[src/rtl/pixel_pkg.sv]
// pixel_pkg: shared types and sizing helper for the pixel unpacking path.
package pixel_pkg;
    typedef enum logic [1:0] {IDLE, RUN, DRAIN} unpack_state_t;
    typedef enum logic {PACKED, PADDED} unpack_mode_t;

    function automatic int bits_for(input int n);
        return $clog2(n + 1);
    endfunction
endpackage

[src/rtl/pix_bit_accum.sv]
// pix_bit_accum: MSB-aligned bit accumulator with same-edge append and fixed-width extract.
module pix_bit_accum
    import pixel_pkg::*;
#(
    parameter int WORD_W = 32,
    parameter int PIX_W = 24,
    localparam int CNT_W = bits_for(2 * WORD_W)
) (
    input  logic              clk,
    input  logic              n_rst,
    input  logic              clr,
    input  logic              app,
    input  logic [WORD_W-1:0] app_word,
    input  logic [CNT_W-1:0]  app_len,
    input  logic              ext,
    output logic [PIX_W-1:0]  top,
    output logic [CNT_W-1:0]  cnt
);
    logic [2*WORD_W-1:0] acc;
    logic [2*WORD_W-1:0] acc_base;
    logic [CNT_W-1:0]    cnt_base;

    // Bits below cnt are always zero, so a new word can simply be OR-ed in after the extract shift.
    always_comb begin
        acc_base = clr ? '0 : ext ? acc << PIX_W : acc;
        cnt_base = clr ? '0 : ext ? cnt - CNT_W'(PIX_W) : cnt;
    end

    always_ff @(posedge clk or negedge n_rst) begin
        if (!n_rst) begin
            acc <= '0;
            cnt <= '0;
        end else begin
            acc <= acc_base | (app ? {app_word, {WORD_W{1'b0}}} >> cnt_base : '0);
            cnt <= cnt_base + (app ? app_len : '0);
        end
    end

    assign top = acc[2*WORD_W-1 -: PIX_W];
endmodule

[src/rtl/pixel_unpacker.sv]
// pixel_unpacker: splits memory words into PIX_W-bit pixels and emits them in groups of GROUP
// over a valid/ready output, with flush emitting a final partial group.
module pixel_unpacker
    import pixel_pkg::*;
#(
    parameter int WORD_W = 32,
    parameter int PIX_W = 24,
    parameter int GROUP = 4,
    localparam int CNT_W = bits_for(2 * WORD_W),
    localparam int GC_W = bits_for(GROUP)
) (
    input  logic                        clk,
    input  logic                        n_rst,
    input  logic                        sof,
    input  logic                        mode,
    input  logic                        flush,
    input  logic                        in_valid,
    output logic                        in_ready,
    input  logic [WORD_W-1:0]           in_word,
    output logic                        out_valid,
    input  logic                        out_ready,
    output logic [GROUP-1:0][PIX_W-1:0] out_pixels,
    output logic [GC_W-1:0]             out_count,
    output logic                        busy
);
    unpack_state_t state, state_n;
    unpack_mode_t  mode_q, eff_mode;
    logic [GC_W-1:0]   filled, fill_base, slot;
    logic [CNT_W-1:0]  acc_cnt;
    logic [PIX_W-1:0]  acc_top;
    logic hs, app, ext, clr, go_idle, partial, gclr, fill_last;

    assign hs        = out_valid && out_ready;
    assign app       = in_valid && in_ready;
    assign eff_mode  = sof ? unpack_mode_t'(mode) : mode_q;
    assign go_idle   = state == DRAIN && acc_cnt < CNT_W'(PIX_W) && (out_valid ? out_ready : filled == '0);
    assign clr       = sof || go_idle;
    assign ext       = state != IDLE && !clr && acc_cnt >= CNT_W'(PIX_W) && !(out_valid && !out_ready);
    assign partial   = state == DRAIN && !sof && !out_valid && acc_cnt < CNT_W'(PIX_W) && filled != '0;
    // A group already on offer survives sof; only an unoffered, partially filled group is discarded.
    assign gclr      = hs || (sof && !out_valid);
    assign fill_base = gclr ? '0 : filled;
    assign slot      = GC_W'(GROUP - 1) - fill_base;
    assign fill_last = ext && fill_base == GC_W'(GROUP - 1);

    pix_bit_accum #(.WORD_W(WORD_W), .PIX_W(PIX_W)) u_accum (
        .clk      (clk),
        .n_rst    (n_rst),
        .clr      (clr),
        .app      (app),
        .app_word (eff_mode == PADDED ? in_word << (WORD_W - PIX_W) : in_word),
        .app_len  (eff_mode == PADDED ? CNT_W'(PIX_W) : CNT_W'(WORD_W)),
        .ext      (ext),
        .top      (acc_top),
        .cnt      (acc_cnt)
    );

    always_ff @(posedge clk or negedge n_rst) begin
        if (!n_rst)
            state <= IDLE;
        else
            state <= state_n;
    end

    always_comb begin
        state_n = sof ? RUN : (state == RUN && flush) ? DRAIN : go_idle ? IDLE : state;
    end

    always_comb begin
        in_ready = state == RUN && acc_cnt <= CNT_W'(WORD_W);
        busy     = state != IDLE;
    end

    always_ff @(posedge clk or negedge n_rst) begin
        if (!n_rst) begin
            mode_q     <= PACKED;
            out_pixels <= '0;
            filled     <= '0;
            out_valid  <= 1'b0;
            out_count  <= '0;
        end else begin
            if (sof)
                mode_q <= unpack_mode_t'(mode);
            for (int i = 0; i < GROUP; i++)
                if (ext && slot == GC_W'(i))
                    out_pixels[i] <= acc_top;
                else if (gclr)
                    out_pixels[i] <= '0;
            filled    <= fill_base + GC_W'(ext);
            out_valid <= fill_last || partial || (out_valid && !out_ready);
            out_count <= fill_last ? GC_W'(GROUP) : partial ? filled : hs ? '0 : out_count;
        end
    end
endmodule

[config.mk]
export PLATFORM = asap7
export DESIGN_NAME = pixel_unpacker
export DESIGN_NICKNAME = d
export VERILOG_FILES = /design/src/rtl/pixel_pkg.sv /design/src/rtl/pix_bit_accum.sv /design/src/rtl/pixel_unpacker.sv
export SDC_FILE = /design/constraint.sdc
export NUM_CORES = 1
export LEC_CHECK = 0
export ABC_AREA = 1
export BUFFER_PORTS_ARGS = -buffer_cell BUFx2_ASAP7_75t_R
export CORE_ASPECT_RATIO = 0.9
export CORE_MARGIN = 1.2
export CORE_UTILIZATION = 65
export CORNER = WC
export DETAILED_ROUTE_END_ITERATION = 8
export PLACE_DENSITY = 0.95
export SKIP_LAST_GASP = 1
export SLEW_MARGIN = 40
export SYNTH_ARGS = -nofsm -noshare
export SYNTH_HDL_FRONTEND = slang
export SYNTH_SLANG_ARGS = --single-unit
[constraint.sdc]
# times in ps, capacitances in fF
create_clock -name clk -period 1680 [get_ports clk]
set_clock_uncertainty 15 [all_clocks]
set_input_delay 252 -clock clk [delete_from_list [all_inputs] [get_ports clk]]
set_output_delay 252 -clock clk [all_outputs]
set_load 2 [all_outputs]
==> results of run 1 <==
## cells by family (layout without fill, tap and decap cells)
kind of cell / Yosys count / in the layout / synth area share [%]
compound gates: 545 / 545 / 36.0
xor+xnor: 3 / 3 / 0.270
buf+inv: 324 / 433 / 10.6
flops: 177 / 177 / 37.7
other cells: 1 / 177 / 0.0246
simple gates: 266 / 266 / 15.4
## power by group
group | leakage [nW] | switching [mW] | internal, mW | total, mW
clock network | 106 | 0.0445 | 0.0394 | 0.0841
logic | 1720 | 0.113 | 0.0582 | 0.173
registers | 334 | 0.0102 | 0.0880 | 0.0985
## worst max-delay path, stage by stage
cell	delay, ps
BUFx2	27
NOR2x2	27
INVx2	22
NAND2x1	17
OAI21x1	56
NOR2x2	96
INVx1	33
BUFx2	94
NAND2x1	38
OAI21x1	18
BUFx4	108
INVx4	63
BUFx12f	50
NOR2x1	34
AND2x2	39
AOI21x1	22
OAI21x1	25
## stage by stage
stage	cells	area (um2)	utilization, %
after floorplan	1492	186	-
after global placement	1624	190	71.1
after detailed placement	1671	196	73.2
after CTS	1703	202	75.6
after global routing	1715	205	76.7
final	1715	205	76.7
## Yosys cell counts (all sizes together) (13+ instances only)
cell type,number
INV,183
DFFASRHQN,177
OAI21,176
AOI21,172
BUF,141
NAND2,99
NOR2,81
AO22,66
AO32,49
NAND3,46
AO21,45
OA22,14
AND2,13
OR3,13
## layout make-up
type                    count  share of cell area, %
clock inverters            14                   1.39
well taps                 114                   1.62
inverters                 183                   3.99
tie cells                 177                   3.77
multi-input cells         814                   44.9
repair buffers            218                   9.93
clock buffers              18                   1.68
flip-flops and latches    177                   32.7
## worst min path at each step
| stage | startpoint | end | cells after the start |
|---|---|---|---|
| 6_report | out_count[2] | out_count[2] | 1 |
| 5_1_grt | out_count[2] | out_count[2] | 1 |
| 4_1_cts | out_count[2] | out_count[2] | 1 |
| 3_5_place_dp | out_count[2] | out_count[2] | 1 |
| 3_3_place_gp | out_count[2] | out_count[2] | 1 |
| 2_1_floorplan | out_count[2] | out_count[2] | 1 |
## sequential cells by signal (all words and copies together), names as in the netlist
register and flops:
out_pixels 96, mode_q 1, out_count 3, filled 3, state 2, u_accum.acc 64
u_accum.cnt 7, out_valid 1
## metal layers
metal / routed length [um] / track usage, %
M7: 0 / 0
M6: 4 / 0
M5: 168 / 3.65
M4: 684 / 3.15
M3: 2320 / 30.8
M2: 1210 / 32.1
==> qor.yml, run 1 <==
p_leak_nw: 2160
postCtsHoldBufs: 0
finalCritPeriodShare_pct: 58.6
fmax_ghz: 1.02
clk_latency_ps: 132
cts_made_buffers: 17
wl_per_cell_um: 2.56
startpoint: "out_ready"
place.gp.congestion: 0.630
portBuffers: 140
synth_ff_type: "DFFASRHQNx1"
worst_pin_slew_ps: 190
regArea_um2: 67.1
grt.overflow.total: 0
cts_tree: "built"
synth_seq_area_share_pct: 37.7
reg2regPathDepth: 16
worstReg2RegStart: "u_accum.cnt[3]"
diodes: 0
drcViolationCount: 0
die_w_um: 19.9
endpoint: "u_accum.acc[15]"
critPathMaxFanout: 36
critPathArrivalTime_ps: 1052
multiInputGateArea_um2: 92.1
grt_max_degree: 92
hp-class: "reg -> reg"
drive_gt1_share_pct: 18.7
layout_setup_ws_ps: 695
setup_tns_ps: 0
layout_common_cells: "DFFASRHQNx1, TIEHIx1, OAI21x1"
cts_setup_buffers: 0
crit_type: "in -> reg"
crit_path_end_kind: "register"
coreArea_um2: 268
report.final.hold_viol_count: 0
critPathLaunchType: "primary input"
fin_nets: 1627
synthArstFlopShare_pct: 100
ir_worst_vdd_mv: 1.05
synth_cells: 1316
grt_use_total_pct: 14.3
yosys_warnings: 1
setup_viol: 0
ys_top_cells_by_area: "DFFASRHQNx1, OAI21x1, AOI21x1"
hpwl_mm: 3.26
drtIter0Drc: 453
cap_violations: 0
ctsResizeCount: 0
reg2reg_to: "u_accum.acc[15]"
n_fill_cell: 1042
yosysTopAreaCell: "DFFASRHQNx1"
ys_ff_latch: 177
pin_count: 141
drv_slew: 0
std_cell_rows: 57
wl_mm: 4.39
initial_core_util_pct: 66.6
p_per_area_nw_per_um2: 1730
dp_slack_ps: 602
ctsHtreeMaxLevel: 4
first_pass_iters: 4
hold_slack_ps: 66.9
syn_area_um2: 178
die_area_um2: 359
relSlewSlack_pct: 40.8
postRouteAntennaNets: 0
clock_path_buffers: 2
syn_to_final_growth_pct: 15.1
vias_per_cell: 8.09
clkSinkCount: 177
reg2reg_slack_ps: 696
yosysUniqueCellTypes: 31
syn-mean-instance-area_um2: 0.135
grt_pass1_vias: 12300
power.total_mw: 0.355
cts-root-buf: "BUFx4"
fin_crit_ps: 985
fp.dieH_um: 18.1
status: "finished clean"
grt_pass1_wl_mm: 6.56
crit_required_ps: 1747
netlist.area_leader.share_pct: 37.7
cts.clk_slew.worst_paths_ps: 30
vias: 13900
rsz0062_at_grt: "no"
(Power assumes the default switching activity.)
==> inputs of run 2 (changes only) <==
--- a/config.mk
+++ b/config.mk
@@ -5,14 +5,14 @@
 export SDC_FILE = /design/constraint.sdc
 export NUM_CORES = 1
 export LEC_CHECK = 0
-export ABC_AREA = 1
+export ABC_AREA = 0
 export BUFFER_PORTS_ARGS = -buffer_cell BUFx2_ASAP7_75t_R
 export CORE_ASPECT_RATIO = 0.9
 export CORE_MARGIN = 1.2
-export CORE_UTILIZATION = 65
+export CORE_UTILIZATION = 60
 export CORNER = WC
 export DETAILED_ROUTE_END_ITERATION = 8
-export PLACE_DENSITY = 0.95
+export PLACE_DENSITY = 0.91
 export SKIP_LAST_GASP = 1
 export SLEW_MARGIN = 40
 export SYNTH_ARGS = -nofsm -noshare
==> constraint.sdc (replaced) <==
# times in ps, capacitances in fF
create_clock -name clk -period 929 [get_ports clk]
set_clock_uncertainty 15 [all_clocks]
set_input_delay 139.35 -clock clk [delete_from_list [all_inputs] [get_ports clk]]
set_output_delay 139.35 -clock clk [all_outputs]
set_load 2 [all_outputs]
==> qor.yml, run 2 <==
status: "finished clean"
ir_worst_vdd_mv: 1.69
report.final.hold_viol_count: 0
grt_pass1_wl_mm: 6.09
drcViolationCount: 0
vias: 13400
synth_common_cells: "DFFASRHQNx1, OR3x1, INVx1"
p_leak_nw: 2130
grt.overflow.total: 0
crit_required_ps: 1028
ys_top_cells_by_area: "DFFASRHQNx1, OR3x1, OAI21x1"
rsz0062_at_grt: "no"
fp.dieH_um: 18.0
crit_path_end_kind: "register"
initial_core_util_pct: 60.9
setup_tns_ps: 0
cts.clk_slew.worst_paths_ps: 31
cp_cell_sequence: "OA211x2, AND3x2, AO21x1, BUFx2, OR3x1, AO33x2, AO221x1, AO21x1, OA21x2, AO222x2"
critPathArrivalTime_ps: 898
cts_tree: "built"
top_register: "out_pixels"
syn-mean-instance-area_um2: 0.138
crit_type: "reg -> reg"
die_area_um2: 355
postCtsHoldBufs: 0
fin_nets: 1487
critical_path.top_delay_family: "compound AO/OA/AOI/OAI gates"
finalCritPeriodShare_pct: 86.1
clk_latency_ps: 129
critPathMaxFanout: 33
fin_area_um2: 187
grt_max_degree: 89
wl_mm: 4.05
netlist.area_leader.share_pct: 41.4
path_common_cell: "AO21x1"
diodes: 0
drtIter0Drc: 672
cts_setup_buffers: 0
fin_crit_ps: 799
drv_slew: 0
drive_gt1_share_pct: 28.3
largest_reg_flops: 96
portBuffers: 140
cts_made_buffers: 17
place_area_um2: 179
grt_use_total_pct: 13.2
critical_path_buf_inv_count: 1
hp-class: "in -> async"
p_per_area_nw_per_um2: 2960
critPathLaunchType: "register"
cts-root-buf: "BUFx4"
vias_per_cell: 8.54
wl_per_cell_um: 2.57
first_pass_iters: 5
yosysMostFrequentCell: "DFFASRHQNx1"
coreArea_um2: 266
ctsHtreeMaxLevel: 4
worst_pin_slew_ps: 179
hpwl_mm: 2.94
layout_setup_ws_ps: 130
cap_violations: 0
synth_seq_area_share_pct: 41.4
ys_ff_latch: 177
die_w_um: 19.7
postRouteAntennaNets: 0
synthArstFlopShare_pct: 100
top_regs: "out_pixels (96), u_accum.acc (64), u_accum.cnt (7)"
syn_to_final_growth_pct: 15.6
grt_pass1_vias: 11200
place.gp.congestion: 0.636
yosysTopAreaCell: "DFFASRHQNx1"
synth_ff_type: "DFFASRHQNx1"
dp_slack_ps: 122
crit_slowest_cell: "DFFASRHQNx1"
yosys_warnings: 1
ctsResizeCount: 0
clkSinkCount: 177
yosysUniqueCellTypes: 48
clock_path_buffers: 2
std_cell_rows: 57
relSlewSlack_pct: 44.2
syn_area_um2: 162
setup_viol: 0
slowest_delay_ps: 137
fmax_ghz: 1.25
pin_count: 141
synth_cells: 1175
layout_common_cells: "DFFASRHQNx1, TIEHIx1, OR3x1"
run 2: cell count changes after synthesis, sizes merged, moves of 33 or more:
cell   previous run  this run
AOI21           172        11
NAND3            46         1
AO22             66         5
AO32             49        16
AND3              8        61
OA21              3        55
NOR2             81        11
OR3              13       159
OAI21           176       103
INV             183       140
NAND2            99        22
run 2: cells by family (layout without fill, tap and decap cells):
kind of cell    after synthesis  in the layout  share of synthesized area (%)
compound gates              405            405                           30.2
xor+xnor                      5              5                          0.495
buf+inv                     251            361                           9.31
flops                       177            177                           41.4
other cells                   1            177                         0.0270
simple gates                336            336                           18.5
run 2: where the power goes:
part | internal [mW] | switching, mW
registers | 0.150 | 0.0396
clock network | 0.0715 | 0.0822
logic | 0.0896 | 0.119
run 2: stage by stage:
step	util (%)	power, mW	std cells	hold slack, ps
6_report	70.5	0.555	1575	4.62
5_1_grt	70.5	0.569	1575	0.700
4_1_cts	69.8	0.544	1568	15.0
3_5_place_dp	67.1	0.393	1536	71.1
3_3_place_gp	66.3	0.384	1518	69.4
2_1_floorplan	-	0.358	1351	64.4
run 2: path summary, 6_finish.rpt:
kind                            slack, ps  depth (start not counted)         endpoint      startpoint
worst max-delay path                  130                         10  u_accum.acc[38]  u_accum.cnt[3]
worst min-delay path                    5                          2   out_pixels[58]           n_rst
worst max register to register        130                         10  u_accum.acc[38]  u_accum.cnt[3]
worst min register to register         71                          1   u_accum.acc[0]  u_accum.acc[0]
max in group asynchronous             687                          5  u_accum.acc[11]           n_rst
min in group clk                       33                          3         state[0]           flush
run 2: metal layers:
metal / wire length, um / vias up / track usage, % / part of all wire [%]
M1: - / 4611 / - / -
M2: 1210 / 7058 / 32.4 / 30
M3: 2000 / 1687 / 26.7 / 49
M4: 765 / 92 / 3.20 / 19
M5: 74 / 0 / 2.10 / 1.8
M6: 0 / 0 / 0 / 0
M7: 0 / - / 0 / 0
run 2: area by class of cell:
| cell class | instances | area, um2 |
|---|---|---|
| Timing Repair Buffer | 189 | 16.2 |
| Inverter | 140 | 6.24 |
| Sequential cell | 177 | 67.1 |
| Multi-Input combinational cell | 746 | 79.8 |
| Clock inverter | 15 | 3.57 |
| Tap cell | 114 | 3.32 |
| Fill cell | 1193 | 78.6 |
| Tie cell | 177 | 7.74 |
| Clock buffer | 17 | 3.37 |
run 2: worst register-to-register path, stage delays in order, from the launching register on:
cell         delay [ps]
DFFASRHQNx1         137
OA211x2              80
AND3x2               42
AO21x1               51
BUFx2                87
OR3x1                93
AO33x2               64
AO221x1              63
AO21x1               49
OA21x2               41
AO222x2              63
